[src/rtl/mic_pkg.sv]
// Shared MIC datapath types: serial shifter operations and FSM states.
package mic_pkg;

    typedef enum logic [1:0] {
        DESL_SLL = 2'd0,
        DESL_SRL = 2'd1,
        DESL_SRA = 2'd2,
        DESL_ROR = 2'd3
    } desloc_op_t;

    typedef enum logic [1:0] {
        IDLE  = 2'd0,
        SHIFT = 2'd1,
        DONE  = 2'd2
    } desloc_est_t;

endpackage

[src/rtl/deslocador_passo.sv]
// One-bit shift/rotate step; the serial shifter applies it once per clock.
module deslocador_passo
    import mic_pkg::*;
#(
    parameter int unsigned WIDTH = 32
) (
    input  desloc_op_t       op,
    input  logic [WIDTH-1:0] din,
    output logic [WIDTH-1:0] dout
);

    // Single-position move selected by the latched operation
    always_comb begin
        dout = din;
        unique case (op)
            DESL_SLL: dout = {din[WIDTH-2:0], 1'b0};
            DESL_SRL: dout = {1'b0, din[WIDTH-1:1]};
            DESL_SRA: dout = {din[WIDTH-1], din[WIDTH-1:1]};
            DESL_ROR: dout = {din[0], din[WIDTH-1:1]};
            default:  dout = din;
        endcase
    end

endmodule

[src/rtl/deslocador_serial.sv]
// Multi-cycle variable-amount shifter: one bit position per clock, done pulse at the end.
module deslocador_serial
    import mic_pkg::*;
#(
    parameter int unsigned WIDTH   = 32,
    parameter int unsigned SHAMT_W = 5
) (
    input  logic               clk,
    input  logic               rst_n,
    input  logic               start,
    input  logic [1:0]         op,
    input  logic [SHAMT_W-1:0] shamt,
    input  logic [WIDTH-1:0]   E,
    output logic [WIDTH-1:0]   R,
    output logic               busy,
    output logic               done
);

    desloc_est_t        estado_q, estado_d;
    desloc_op_t         op_q, op_d;
    logic [SHAMT_W-1:0] conta_q, conta_d;
    logic [WIDTH-1:0]   r_q, r_d;
    logic [WIDTH-1:0]   passo;

    deslocador_passo #(
        .WIDTH (WIDTH)
    ) u_passo (
        .op   (op_q),
        .din  (r_q),
        .dout (passo)
    );

    // Next-state, counter and result update; inputs only matter when accepted in IDLE
    always_comb begin
        estado_d = estado_q;
        op_d     = op_q;
        conta_d  = conta_q;
        r_d      = r_q;
        unique case (estado_q)
            IDLE: begin
                if (start) begin
                    r_d      = E;
                    op_d     = desloc_op_t'(op);
                    conta_d  = shamt;
                    estado_d = (shamt != '0) ? SHIFT : DONE;
                end
            end
            SHIFT: begin
                r_d     = passo;
                conta_d = conta_q - SHAMT_W'(1);
                if (conta_q == SHAMT_W'(1)) begin
                    estado_d = DONE;
                end
            end
            DONE: begin
                estado_d = IDLE;
            end
            default: estado_d = IDLE;
        endcase
    end

    // State registers with asynchronous reset that abandons any operation in flight
    always_ff @(posedge clk or negedge rst_n) begin
        if (!rst_n) begin
            estado_q <= IDLE;
            op_q     <= DESL_SLL;
            conta_q  <= '0;
            r_q      <= '0;
        end else begin
            estado_q <= estado_d;
            op_q     <= op_d;
            conta_q  <= conta_d;
            r_q      <= r_d;
        end
    end

    // Outputs are pure decodes of registered state
    always_comb begin
        R    = r_q;
        busy = (estado_q != IDLE);
        done = (estado_q == DONE);
    end

endmodule

[config.mk]
export PLATFORM = ihp-sg13g2
export DESIGN_NAME = deslocador_serial
export DESIGN_NICKNAME = d
export VERILOG_FILES = /design/src/rtl/mic_pkg.sv /design/src/rtl/deslocador_passo.sv /design/src/rtl/deslocador_serial.sv
export SDC_FILE = /design/constraint.sdc
export NUM_CORES = 1
export LEC_CHECK = 0
export BUFFER_PORTS_ARGS = -buffer_cell sg13g2_buf_2
export CAP_MARGIN = 30
export CORE_MARGIN = 35
export CORE_UTILIZATION = 42
export DETAILED_ROUTE_END_ITERATION = 12
export PLACE_DENSITY = 0.69
export SYNTH_ARGS = -nofsm -noshare
export SYNTH_HDL_FRONTEND = slang
export SYNTH_SLANG_ARGS = --single-unit
[constraint.sdc]
create_clock -name clk -period 0.8 [get_ports clk]
set_input_delay 0.16 -clock clk [delete_from_list [all_inputs] [get_ports clk]]
set_output_delay 0.16 -clock clk [all_outputs]
set_load 0.02 [all_outputs]
== Yosys cells after proc, flatten, opt, wreduce, memory -nomap -nowiden ==
Cells that the tools add are included.
Word-level totals
  flip-flop bits (word level): 41
  input port bits: 42
  output and inout bits: 34
  word-level logic and storage cells: 33
Operators by class
  add/sub/neg operators: 1
  equal/unequal tests: 9
  muxes and demuxes: 9
  reduce and logical (&&, ||, !) cells: 9
Operators by type and width (count)
  32-bit one-hot mux with 4 select lines: 1
  32-bit one-hot mux with 2 select lines: 1
  32-bit two-way mux: 1
  5-bit one-hot mux with 2 select lines: 1
  2-bit == test, second input constant: 3
  2-bit two-way mux: 3
  2-bit inequality test, second input constant: 3
  2-bit AND reduction: 3
  5-bit by 1-bit == test with 1-bit output, second input constant: 1
  5-bit two-way mux: 1
  5-bit nonzero test: 1
  5-bit by 1-bit subtractor with 5-bit output, second input constant: 1
  2-bit by 1-bit == test with 1-bit output, second input constant: 2
  2-bit logical NOT: 2
  2-bit one-hot mux with 2 select lines: 1
  2-bit nonzero test: 2
  3-bit AND reduction: 1

== Longest topological paths before layout ==
Gate-level depths: netlist of run 1.
  word-level depth: 4
  depth in mapped cells: 6
  gate-level depth less buffers: 4

== By module ==
Synthesis of run 1 repeated with hierarchy kept, for this count alone.
Second synthesis, totals
  cells, all modules: 203
  area, all modules: 4588.4 sq um
By module, submodules not included
  deslocador_serial: instances 1, cells each 165, area each 3904.4 sq um, sequential area each 2008.5 sq um
  deslocador_passo: instances 1, cells each 38, area each 684.0 sq um, sequential area each 0.0 sq um

== Worst setup path after synthesis of run 1 ==
Ideal clock, no wire load.
  kind: register to register
  start point: register op_q[0]
  end point: register r_q[12] (netlist: R[12])
  library setup time: 0.123 ns
  data arrival time: 0.783 ns
  path slack: -0.106 ns
  cell stages (with the launch flop): 6
  path buffers: 1
  period minus slack after synthesis: 0.906 ns
  path through: dfrbpq_1 -> nor2_2 -> buf_8 -> mux2_1 -> a22oi_1 -> a21oi_2
On the way
  longest elaborated chain between the ends: 3
  elaborated cells between the ends (all ways): 6
RTL lines
  from (decl): line deslocador_serial.sv:20  | desloc_op_t op_q, op_d;
  from (signal assigned): line deslocador_serial.sv:71  | op_q <= op_d;
  2-bit == test (tied with other cells): line deslocador_passo.sv:15  | unique case (op)
  32-bit one-hot mux with 4 select lines (*): line deslocador_passo.sv:15
  32-bit one-hot mux with 2 select lines (*): line deslocador_serial.sv:39  | unique case (estado_q)
  to (signal assigned): line deslocador_serial.sv:73  | r_q <= r_d;
  to (decl): line deslocador_serial.sv:22  | logic [WIDTH-1:0] r_q, r_d;
Mark *: on every way between the ends. The rest lies on a longest branch, timed or not.
A chain may end at the register's enable or synchronous reset.

== Worst setup path after layout of run 1 ==
  start point: register op_q[1]
  end point: register r_q[9] (netlist: R[9])
The elaborated chain is that of the path after synthesis.

==> results by stage, run 1 <==
Run status:
- The flow ran to the end, but the final reports show violations.
- The final reports fail on setup timing.

Global routing:
- The Metal4 global-route usage is 0%.
- For this run, global-route usage on Metal2 was measured as roughly 12%.
- The first-pass GRT wire length is about 17000 um.
- The number of global-route vias before repair is about 2400.
- Entering global routing, the biggest net connects 9 pins.
- The total overflow left after global routing is 0.
- Global routing used 5.02% of the available tracks across all layers.
- The initial antenna violation count is 0.
- Global routing consumed, on the Metal3 layer, under 10% of the routing resources.
- After global routing, the most crowded layer is Metal2.

STA:
- The total count of max-transition violations in the final report is 0.
- Setup slack on the critical path of the routed design comes to -0.142 ns.
- The final hold slack is between 0.1 and 0.15 ns.
- The share of the cycle needed by the critical path after routing is 118%.
- The count of final setup violators is 42.
- The slew at the pin closest to its max-slew limit is 0.210 ns.
- The hold violation total from the final report was 0.
- The worst clock skew on the final layout is approximately 0.0055 ns.
- Setup repair after global routing could not meet its margin everywhere.
- For the finished layout, the period the worst path requires is between 0.9 and 1 ns.
- In the final timing run, aggregate negative setup slack is -4.20 ns.
- The max-fanout violation count is 0.
- The fmax is 1060 MHz.
- Measured against its own limit, the worst slew margin works out to around nine tenths.

Logic synthesis:
- The library cell occupying the most area in the post-synthesis netlist is dfrbpq_1.
- The mean instance size in the synthesized netlist is 18.5 um^2.
- The top cell type's share of synthesized area is between 40% and 50%.
- The count of yosys warnings during synthesis is 1.
- The count of state elements after synthesis is between 40 and 50.
- After synthesis, the cell types taking the most area are dfrbpq_1 45%, mux2_1 13%, a21oi_2 9.1%, a22oi_1 8.0%, nor2_1 6.2%.
- Counting every net in the synthesized netlist gives between 200 and 300.
- The gate count of the mapped netlist is 241.
- The count of distinct cell types in the synthesized netlist is 27.
- The area of the mapped netlist is around 4500 um^2.
- Summing the sequential cell areas from Yosys gives 45.1% of the chip area.

Power:
- The worst ir drop on vdd is 0.0129 V.
- The cell leakage power is between 200 and 300 nW.
- For this design the ratio of total power to cell area is 2110 nW/um^2.
- The total power is 13.1 mW.

Routing:
- After detailed routing, the total wire length is 11600 um.
- After detailed routing, the average wire length per cell comes to just under 30 um.
- In the final routing, the length of wire on Metal2 measures roughly 6100 um.
- The number of iterations in the first detailed-routing pass is 4.
- The amount of wire on Metal3 after detailed routing is ~5200 um.
- The detailed-routed wire length on Metal4 is between 200 and 250 um.
- The initial DRC count is 130.
- In the routed layout, each cell is associated on average with a via count of between 5 and 6.
- In the routed design, unresolved DRC markers number 0.
- Once detail routing completed, the nets flagged for antenna violations numbered 0.
- The routed via count is between 2000 and 2500.

Placement:
- The final HPWL from detailed placement is 9110 um.
- Routability-driven placement finished with a final weighted congestion of just over 0.5.
- OpenSTA, run right after detailed placement, puts the worst setup slack at -0.158 ns.
- The number of input and output port buffers inserted is 75.
- The area of placed instances is approximately 5600 um^2.
- The cell total after placement is 362.

Floorplan:
- During I/O placement, the number of pins put on the boundary was 76.
- The die is approximately 170 um wide.
- The starting density of the core is roughly 44%.
- For this floorplan the total number of well-tap instances is 0.
- The vertical extent of the die is roughly 170 um.
- The core outline area is slightly above 10000 um^2.
- The die covers 29900 um^2.
- The floorplan has 26 rows.

Clock tree:
- The clock drives 41 sinks.
- After clock tree synthesis, the clock-pin slew on the worst setup and hold paths is 0.05 ns.
- The clock passes through at most 2 buffers.
- The post-cts hold buffer count is 0.
- The tree is rooted in a buf_4.
- The number of buffers created by CTS is 9.
- The clock latency on the worst-skew pair is approximately 0.23 ns.
- The H-tree depth is 3.
- TritonCTS built the clock tree.

Critical path:
- By startpoint and endpoint, the worst setup path is classified as reg2reg.
- The worst setup path is launched from a flip-flop.
- The required time reported for the critical path endpoint is 0.90 ns.
- For the worst setup path, the data arrival time is between 1 and 1.5 ns.
- The slowest stage cell on the critical path is dfrbpq_2.
- For flop-to-flop paths, the worst setup slack is -0.14 ns.
- STA classifies the critical path endpoint as a flip-flop.
- The signal on the critical path passes through nor2_2, buf_8, buf_16, mux2_1, a22oi_1, a21oi_2.
- In this design, the stage delay of the slowest critical-path cell is roughly 0.19 ns.
- Along the worst path, the maximum fanout reaches 5.

Finish:
- The post-route cell area is about 6200 um^2.
- Once layout is complete, the cells apart from fillers number slightly below 400.
- The antenna diode instance count is 0.
- From synthesis to final layout, the design area changed by 39.0%.
- The fraction of layout instances using a drive strength above 1 is about 44%.
- The final net count is around 430.
- The final standard cell utilization of the core is slightly above 60%.

Flow run:
- Across the run, the number of max-cap violations was 0.

Worst hold path:
- The worst min-delay path category is in2reg.
timing repair:
item	in CTS	in global routing
pin swaps	22	21
setup buffers	10	4
resized for setup	25	17
endpoints found under the setup margin	43	45
power by group:
part,switching [mW],total [mW],internal (mW)
Combinational,3.03,7.13,4.10
Clock,0.503,0.943,0.440
Sequential,0.664,5.01,4.35
worst max-delay path: cells and delay by family, from the launching register on:
family | cells | cell delay, ns
AOI/OAI and AO/OA | 2 | 0.19
buffers and inverters | 2 | 0.18
DFF | 1 | 0.19
muxes | 1 | 0.16
and+or+nand+nor | 1 | 0.10
cell type report:
| class | count | area [um^2] |
|---|---|---|
| fillers | 527 | 3900 |
| multi-input cells | 177 | 2120 |
| flip-flops and latches | 41 | 2020 |
| repair buffers | 153 | 1870 |
| clock buffers | 9 | 131 |
| clock inverters | 7 | 38.1 |
| inverters | 4 | 21.8 |
layer usage:
layer	part of all wire [%]	up-vias
Metal4	2.1	6
Metal5	0.11	-
Metal1	-	1203
Metal2	53	1085
Metal3	45	49
final timing paths:
kind / startpoint / end / cells after the start
worst max-delay path: op_q[1] / R[9] / 6
min in group asynchronous: rst_n / R[31] / 2
worst min-delay path: shamt[0] / conta_q[0] / 2
worst max register to register: op_q[1] / R[9] / 6
max in group asynchronous: rst_n / R[19] / 2
worst min register to register: conta_q[4] / conta_q[4] / 2
cell usage after synthesis:
| master | number |
|---|---|
| a21o_1 | 1 |
| a21oi_1 | 12 |
| a21oi_2 | 28 |
| a221oi_1 | 1 |
| a22oi_1 | 33 |
| and2_1 | 1 |
| buf_1 | 3 |
| buf_2 | 1 |
| buf_4 | 6 |
| buf_8 | 9 |
| dfrbpq_1 | 41 |
| inv_1 | 4 |
| mux2_1 | 31 |
| mux2_2 | 3 |
| nand2b_1 | 5 |
| nand3_1 | 3 |
| nand3b_1 | 1 |
| nor2_1 | 38 |
| nor2_2 | 2 |
| nor2b_1 | 3 |
| nor2b_2 | 1 |
| nor3_1 | 1 |
| nor4_1 | 2 |
| o21ai_1 | 6 |
| or2_1 | 3 |
| or3_1 | 1 |
| or4_1 | 1 |
state kept, by name (all words and copies together) (netlist names):
| signal | count |
|---|---|
| conta_q | 5 |
| op_q | 2 |
| R | 32 |
| estado_q | 2 |
cells in the final DEF (no fill, tap or decap), drive strengths merged:
master,netlist,final
a22oi,33,33
buf,19,162
nor3,1,1
or3,1,1
a21o,1,1
mux2,34,34
nor2b,4,4
nand3,3,3
nor4,2,2
nand2b,5,5
dfrbpq,41,41
or4,1,1
a21oi,40,40
or2,3,3
inv,4,11
nor2,40,40
o21ai,6,6
a221oi,1,1
and2,1,1
nand3b,1,1
kinds of logic after synthesis:
family	Yosys count	share of synthesized area [%]
mux	34	14.0
flops	41	45.1
simple gates	62	11.6
compound gates	81	21.4
buf+inv	23	7.90
Note: power is estimated with default switching activity, not from simulation.
==> run 2: changes to the inputs <==
--- a/config.mk
+++ b/config.mk
@@ -9,6 +9,7 @@
 export CAP_MARGIN = 30
 export CORE_MARGIN = 35
 export CORE_UTILIZATION = 42
+export CTS_BUF_LIST = sg13g2_buf_8
 export DETAILED_ROUTE_END_ITERATION = 12
 export PLACE_DENSITY = 0.69
 export SYNTH_ARGS = -nofsm -noshare
==> results by stage, run 2 (synthesis results as in run 1) <==
Run status:
- The run finished, with violations left.
- The final reports fail on setup timing.

Placement:
- In this run the tool buffered the top-level ports with 75 buffer cells.
- After detailed placement, the design holds a cell count of 362.
- Detailed placement finished with a half-perimeter wire length of a little over 9000 um.
- At the end of routability-driven placement, the weighted congestion stood at approximately 0.52.

STA:
- The max-fanout violation count was 0.
- The worst slew margin relative to its limit is 91.6%.
- The final critical path takes up 116% of the cycle.
- The worst clock skew on the final layout is around 0.0021 ns.
- The worst-case setup margin in the final layout is -0.129 ns.
- The count of final setup violators is 38.
- The final hold slack is ~0.19 ns.
- Derived from the worst setup path, the maximum achievable clock frequency is between 1000 and 1500 MHz.
- The slew at the pin closest to its max-slew limit is 0.211 ns.
- The hold violation total from the final report is 0.
- The shortest clock period the worst path allows after layout is between 0.9 and 1 ns.
- The total count of max-transition violations in the final report is 0.
- Setup repair after global routing could not meet its margin everywhere.
- The sum of negative setup slack is -3.80 ns.

Clock tree:
- The clock latency on the worst-skew pair is about 0.17 ns.
- The deepest clock path buffer count is 2.
- The H-tree was split into 3 levels.
- CTS placed an instance of buf_8 at the clock tree root.
- The clock tree from TritonCTS is built.
- The number of buffers created by CTS is 9.
- After clock tree synthesis, the clock-pin slew on the worst setup and hold paths is approximately 0.030 ns.
- The number of sinks driven by the clock tree is ~40.

Routing:
- After detailed routing, the number of remaining DRC violations is 0.
- The initial DRC count is roughly 110.
- The amount of wire on Metal3 after detailed routing is roughly 5200 um.
- The remaining antenna violation count after routing is 0.
- The detailed-routed wire length on Metal4 is between 100 and 150 um.
- The final routed wire length divided by cell count is slightly below 30 um.
- The routed design has approximately 12000 um of wire.
- Detailed routing inserted a total of between 2000 and 2500 vias.
- The via-per-instance ratio is 5.84.
- After detailed routing, the wire length on Metal2 is around 6000 um.
- The pre-antenna-repair detailed-routing pass consisted of 4 iterations.

Global routing:
- The overall fraction of global-route tracks in use is 5.03%.
- Entering global routing, the biggest net connects 9 pins.
- The number of global-route vias before repair is 2392.
- The initial antenna violation count is 0.
- The first-pass GRT wire length is 17100 um.
- The remaining global-route overflow is 0.

Critical path:
- The cell depth of the worst flop-to-flop path is 6.
- The nature of the critical path endpoint is a flip-flop.
- The cell family contributing the most delay on the critical path is buffers and inverters.
- The largest individual stage delay along the critical path comes from the cell dfrbpq_2.
- The buffering stage count on the worst path with inverters included is 2.
- The required time reported for the critical path endpoint is approximately 0.85 ns.
- The endpoint identified for the worst register-to-register timing path is R[15].
- For this run, the slowest stage of the critical path takes ~0.18 ns.
- Of all nets on the critical path, the largest fanout is 7.
- At the worst endpoint, the arrival time is between 0.9 and 1 ns.
- The worst setup path is launched from a flip-flop.
- The critical path goes through nor2_2, buf_8, buf_16, mux2_1, a22oi_1, a21oi_2.
- The setup check on the worst reg-to-reg path leaves a slack of -0.13 ns.
- By startpoint and endpoint, the worst setup path is classified as reg2reg.
- The beginning of the worst register-to-register path is op_q[1].

Floorplan:
- During I/O placement, the number of pins put on the boundary was 76.
- The die extent in x is 173 um.
- The number of placement rows is 26.
- The core outline area is 10100 um^2.
- The flow inserted 0 tap cells.
- The starting density of the core is 44.1%.
- The vertical extent of the die is around 170 um.
- The die area is roughly 30000 um^2.

Flow run:
- The number of violations of the max-capacitance limit is 0.

Finish:
- The filler cell count in the final layout is around 520.
- In the layout the commonest cells are 90 x buf_2, 37 x nor2_1, 36 x dfrbpq_1.
- The library cell used most frequently in the layout, excluding fill and tap cells, is buf_2.
- The final standard cell utilization of the core is 62.2%.
- The count of cells in the finished layout, fillers not included, comes to between 300 and 400.
- The register with the most flip-flops in the layout has 32 of them.
- The area taken by multi-input logic gates is roughly 2100 um^2.
- From synthesis to final layout, the design area changed by 40.9%.
- Of the cells placed in the final design, the portion with a size suffix greater than 1 is 44.6%.
- The antenna diode instance count is 0.
- The register area is around 2000 um^2.
- After the last flow step, the layout net total stands at between 400 and 500.

Worst hold path:
- The cell count of the worst hold path is 2.
- The launch point of the worst hold path is shamt[0].
- The worst min-delay path category is in2reg.
- The worst hold path terminates at conta_q[0].

Power:
- IR analysis of the VDD net gives a maximum drop of about 0.014 V.
- For this design the ratio of total power to cell area is about 2200 nW/um^2.
- The cell leakage power is about 300 nW.
## run 2: cell types whose count changed in the layout (fill, tap and decap cells not counted)
cell      change
buf_16        +1
buf_2         +4
dfrbpq_1      +1
a21oi_2       +2
nor2_1        +1
nor2b_1       -1
nor2_2        -1
dfrbpq_2      -1
nor2b_2       +1
a21oi_1       -2
inv_1         -1
buf_4         -8
buf_8         +4
inv_8         +1
## run 2: where the power goes
part           switching [mW]  internal [mW]
clock network           0.570          0.853
registers               0.661           4.36
logic                    3.04           4.14
total                    4.27           9.35
## run 2: area by class of cell
cell class / count / area share (%)
inverters: 4 / 0.549
flip-flops and latches: 41 / 32.1
clock inverters: 7 / 0.607
multi-input cells: 177 / 33.9
repair buffers: 154 / 29.4
clock buffers: 9 / 3.38
## run 2: what timing repair did
item,in CTS,in global routing
setup buffers,11,4
pin swaps,19,48
resized for setup,25,21
hold buffers,0,0
setup endpoints to repair,43,43
## run 2: through the flow
step | area, um^2 | power (mW) | worst slack, ns
finish | 6280 | 13.6 | -0.129
global route | 6280 | 14.4 | -0.167
CTS | 6080 | 13.3 | -0.133
detailed placement | 5570 | 11.3 | -0.158
global placement | 5570 | 11.1 | -0.115
floorplan | 4480 | 9.16 | -0.0970
## run 2: how the worst max path moves through the flow
stage          cells after the start     to         from
2_1_floorplan                      5  R[12]      op_q[1]
3_3_place_gp                       6  R[26]      op_q[1]
3_5_place_dp                       6  R[26]      op_q[1]
4_1_cts                            6  R[26]      op_q[0]
5_1_grt                            5   R[2]  estado_q[0]
6_report                           6  R[15]      op_q[1]
## run 2: routing by layer
metal	GRT usage, %	share of wire, %
Metal5	0	0
Metal4	0	1.1
Metal3	8.15	45
Metal2	12.4	54
==> run 3: changes to the inputs <==
--- a/config.mk
+++ b/config.mk
@@ -7,7 +7,7 @@
 export LEC_CHECK = 0
 export BUFFER_PORTS_ARGS = -buffer_cell sg13g2_buf_2
 export CAP_MARGIN = 30
-export CORE_MARGIN = 35
+export CORE_MARGIN = 20
 export CORE_UTILIZATION = 42
 export CTS_BUF_LIST = sg13g2_buf_8
 export DETAILED_ROUTE_END_ITERATION = 12
==> results by stage, run 3 (synthesis results as in run 1) <==
Run status:
- The run finished, with violations left.
- The final reports fail on setup timing.

Routing:
- The routed design has 10100 um of wire.
- After detailed routing, the wire length on Metal2 is approximately 5300 um.
- The detailed-routed wire length on Metal4 is about 200 um.
- The routed via count is 2264.
- The remaining antenna violation count after routing is 0.
- Wire segments on Metal3 add up to between 4000 and 5000 um in the final route.
- Dividing the detail-routed wire length by the instance count gives between 20 and 30 um.
- In this run, the number of DRC markers left after iteration 0 of detailed routing was 113.
- The number of remaining DRC errors is 0.
- In the routed layout, each cell is associated on average with a via count of approximately 6.
- Before antenna repair, the detailed router went through 4 iterations.

Critical path:
- The startpoint class of the critical path is a flip-flop.
- The required time reported for the critical path endpoint is between 0.8 and 0.9 ns.
- Data arrives at the worst endpoint at between 1 and 1.5 ns.
- The beginning of the worst register-to-register path is op_q[0].
- The source of the critical timing path is op_q[0].
- The worst setup path is of the reg2reg kind.
- The nature of the critical path endpoint is a flip-flop.
- The slack of the worst reg-to-reg path is -0.17 ns.
- The maximum fanout along the worst path is 8.

Power:
- The share of power burned in the clock network is about 11%.
- The analysis attributes to cell leakage a power of 301 nW.
- The switching power is just over 4 mW.
- The power density of the placed cells is 2130 nW/um^2.
- The internal power contribution is between 8 and 9 mW.
- The relative contribution of sequential cells to total power is between 30% and 40%.
- The relative contribution of combinational cells to total power is just over 50%.
- The worst ir drop on vdd is about 0.024 V.
- Of the total power, the share spent switching nets is a little under a third.

Clock tree:
- The clock root buffer is buf_8.
- The H-tree depth is 3.
- Buffers inserted during clock tree synthesis total 9.
- The clock input transition at the sequential cells of the worst setup and hold paths is about 0.03 ns.
- For this design, the CTS-stage hold fixing added 0 buffers.
- TritonCTS built the clock tree.
- The clock latency on the worst-skew pair is between 0.15 and 0.2 ns.
- CTS saw between 40 and 50 sinks.
- The deepest clock path buffer count is 2.

STA:
- The hold violation total from the final report was 0.
- The max-fanout violation count is 0.
- At the pin with the least slew margin, the transition time is between 0.15 and 0.2 ns.
- The final critical path takes up 121% of the cycle.
- Final hold analysis gives a worst-case slack of roughly 0.19 ns.
- The worst slew margin relative to its limit is 92.8%.
- The fmax is 1040 MHz.
- After layout, the worst setup slack is -0.165 ns.
- For the final database, setup skew stands at approximately 0.0034 ns.
- The total count of max-transition violations in the final report was 0.
- The count of final setup violators is 39.
- The shortest clock period the worst path allows after layout is a little under 1 ns.
- Setup repair after global routing could not meet its margin everywhere.

Global routing:
- For this run the aggregate overflow at the end of global routing stands at 0.
- The first global-routing pass estimated between 15000 and 20000 um of wire.
- Global routing used approximately 17% of the available Metal2 tracks.
- The initial antenna violation count is 0.
- The number of global-route vias before repair is about 2400.
- The routing layer with the top usage in global route is Metal2.
- Global routing used 11.3% of the available Metal3 tracks.
- The pin count of the biggest net entering global routing is 9.
- Global routing used under 10% of the available tracks.
- The Metal4 global-route usage is 0%.

Floorplan:
- After floorplanning, the core was divided into 26 placement rows.
- The total area inside the core boundary comes to between 10000 and 15000 um^2.
- For this design the top-level I/O count stands at 76.
- The die is about 140 um wide.
- The die is 143 um tall.
- The initial utilization of the core area, before any placement, comes to about 44%.
- The die area is between 20000 and 25000 um^2.
- During tapcell insertion the tool placed 0 well taps.

Finish:
- The filler cell count in the final layout is roughly 520.
- The flip-flop count of the largest register after layout is 32.
- The most frequent standard cell in the layout excluding fill and tap cells is buf_2.
- The synthesis-to-finish area growth is 37.9%.
- The post-route netlist has between 40% and 50% of its cells at a drive strength greater than 1.
- Leaving out fill and tap cells, the most frequent cells in the layout are 91 x buf_2, 37 x dfrbpq_1, 36 x nor2_1.
- At the end of the flow the core is filled with cells to 60.9%.
- The number of antenna diodes in the final layout is 0.
- For this run, the post-layout net count is 420.

Placement:
- The number of input and output port buffers inserted is 75.
- The worst slack after detailed placement is -0.160 ns.
- Detailed placement finished with a half-perimeter wire length of between 7000 and 8000 um.
- Routability-driven placement finished with a final weighted congestion of 0.509.

Flow run:
- Max-cap violations in this run came to 0.

Worst hold path:
- The worst min-delay path category is in2reg.
- The worst hold path begins at shamt[0].
## run 3: power by group through the flow
stage	Sequential, mW	Combinational [mW]	Clock, mW
final	4.99	6.70	1.41
after global routing	5.11	7.19	1.54
after CTS	5.00	6.43	1.45
after detailed placement	5.02	5.92	0
after global placement	4.98	5.79	0
after floorplan	5.30	3.86	0
## run 3: cell type report
type | instances | area, um^2 | share of cell area, %
clock inverter | 7 | 38.1 | 0.620
multi-input combinational | 177 | 2140 | 34.8
sequential | 41 | 2020 | 32.8
timing repair buffer | 145 | 1710 | 27.9
clock buffer | 9 | 212 | 3.46
inverter | 4 | 27.2 | 0.443
## run 3: layer usage
metal   share of wire, %  vias up
Metal1                 -     1187
Metal2                52     1028
Metal3                45       47
Metal4               2.0        2
Metal5              0.17        -
## run 3: final timing paths
kind	depth (start not counted)	to
worst max-delay path	6	R[15]
worst min-delay path	2	conta_q[0]
worst max register to register	6	R[15]
worst min register to register	2	conta_q[4]
max in group asynchronous	3	R[22]
min in group asynchronous	1	R[4]
## run 3: repair_timing
action | 4_1_cts | 5_1_grt
resized for setup | 22 | 18
pin swaps | 19 | 11
endpoints found under the setup margin | 38 | 43
setup buffers | 12 | 4
## run 3: critical path: stages, from the launching register on
cell and delay [ns]:
dfrbpq_2 0.18, nor2_2 0.09, buf_2 0.12, buf_8 0.09, mux2_1 0.16, a22oi_1 0.12, a21oi_2 0.07
## run 3: through the flow
stage / area [um^2] / total power, mW / TNS (ns) / std cells
3_3_place_gp: 5530 / 10.8 / -3.01 / 351
5_1_grt: 6140 / 13.8 / -5.84 / 383
6_report: 6140 / 13.1 / -3.78 / 383
2_1_floorplan: 4480 / 9.16 / -2.71 / 241
3_5_place_dp: 5530 / 10.9 / -3.85 / 351
4_1_cts: 6010 / 12.9 / -2.93 / 379
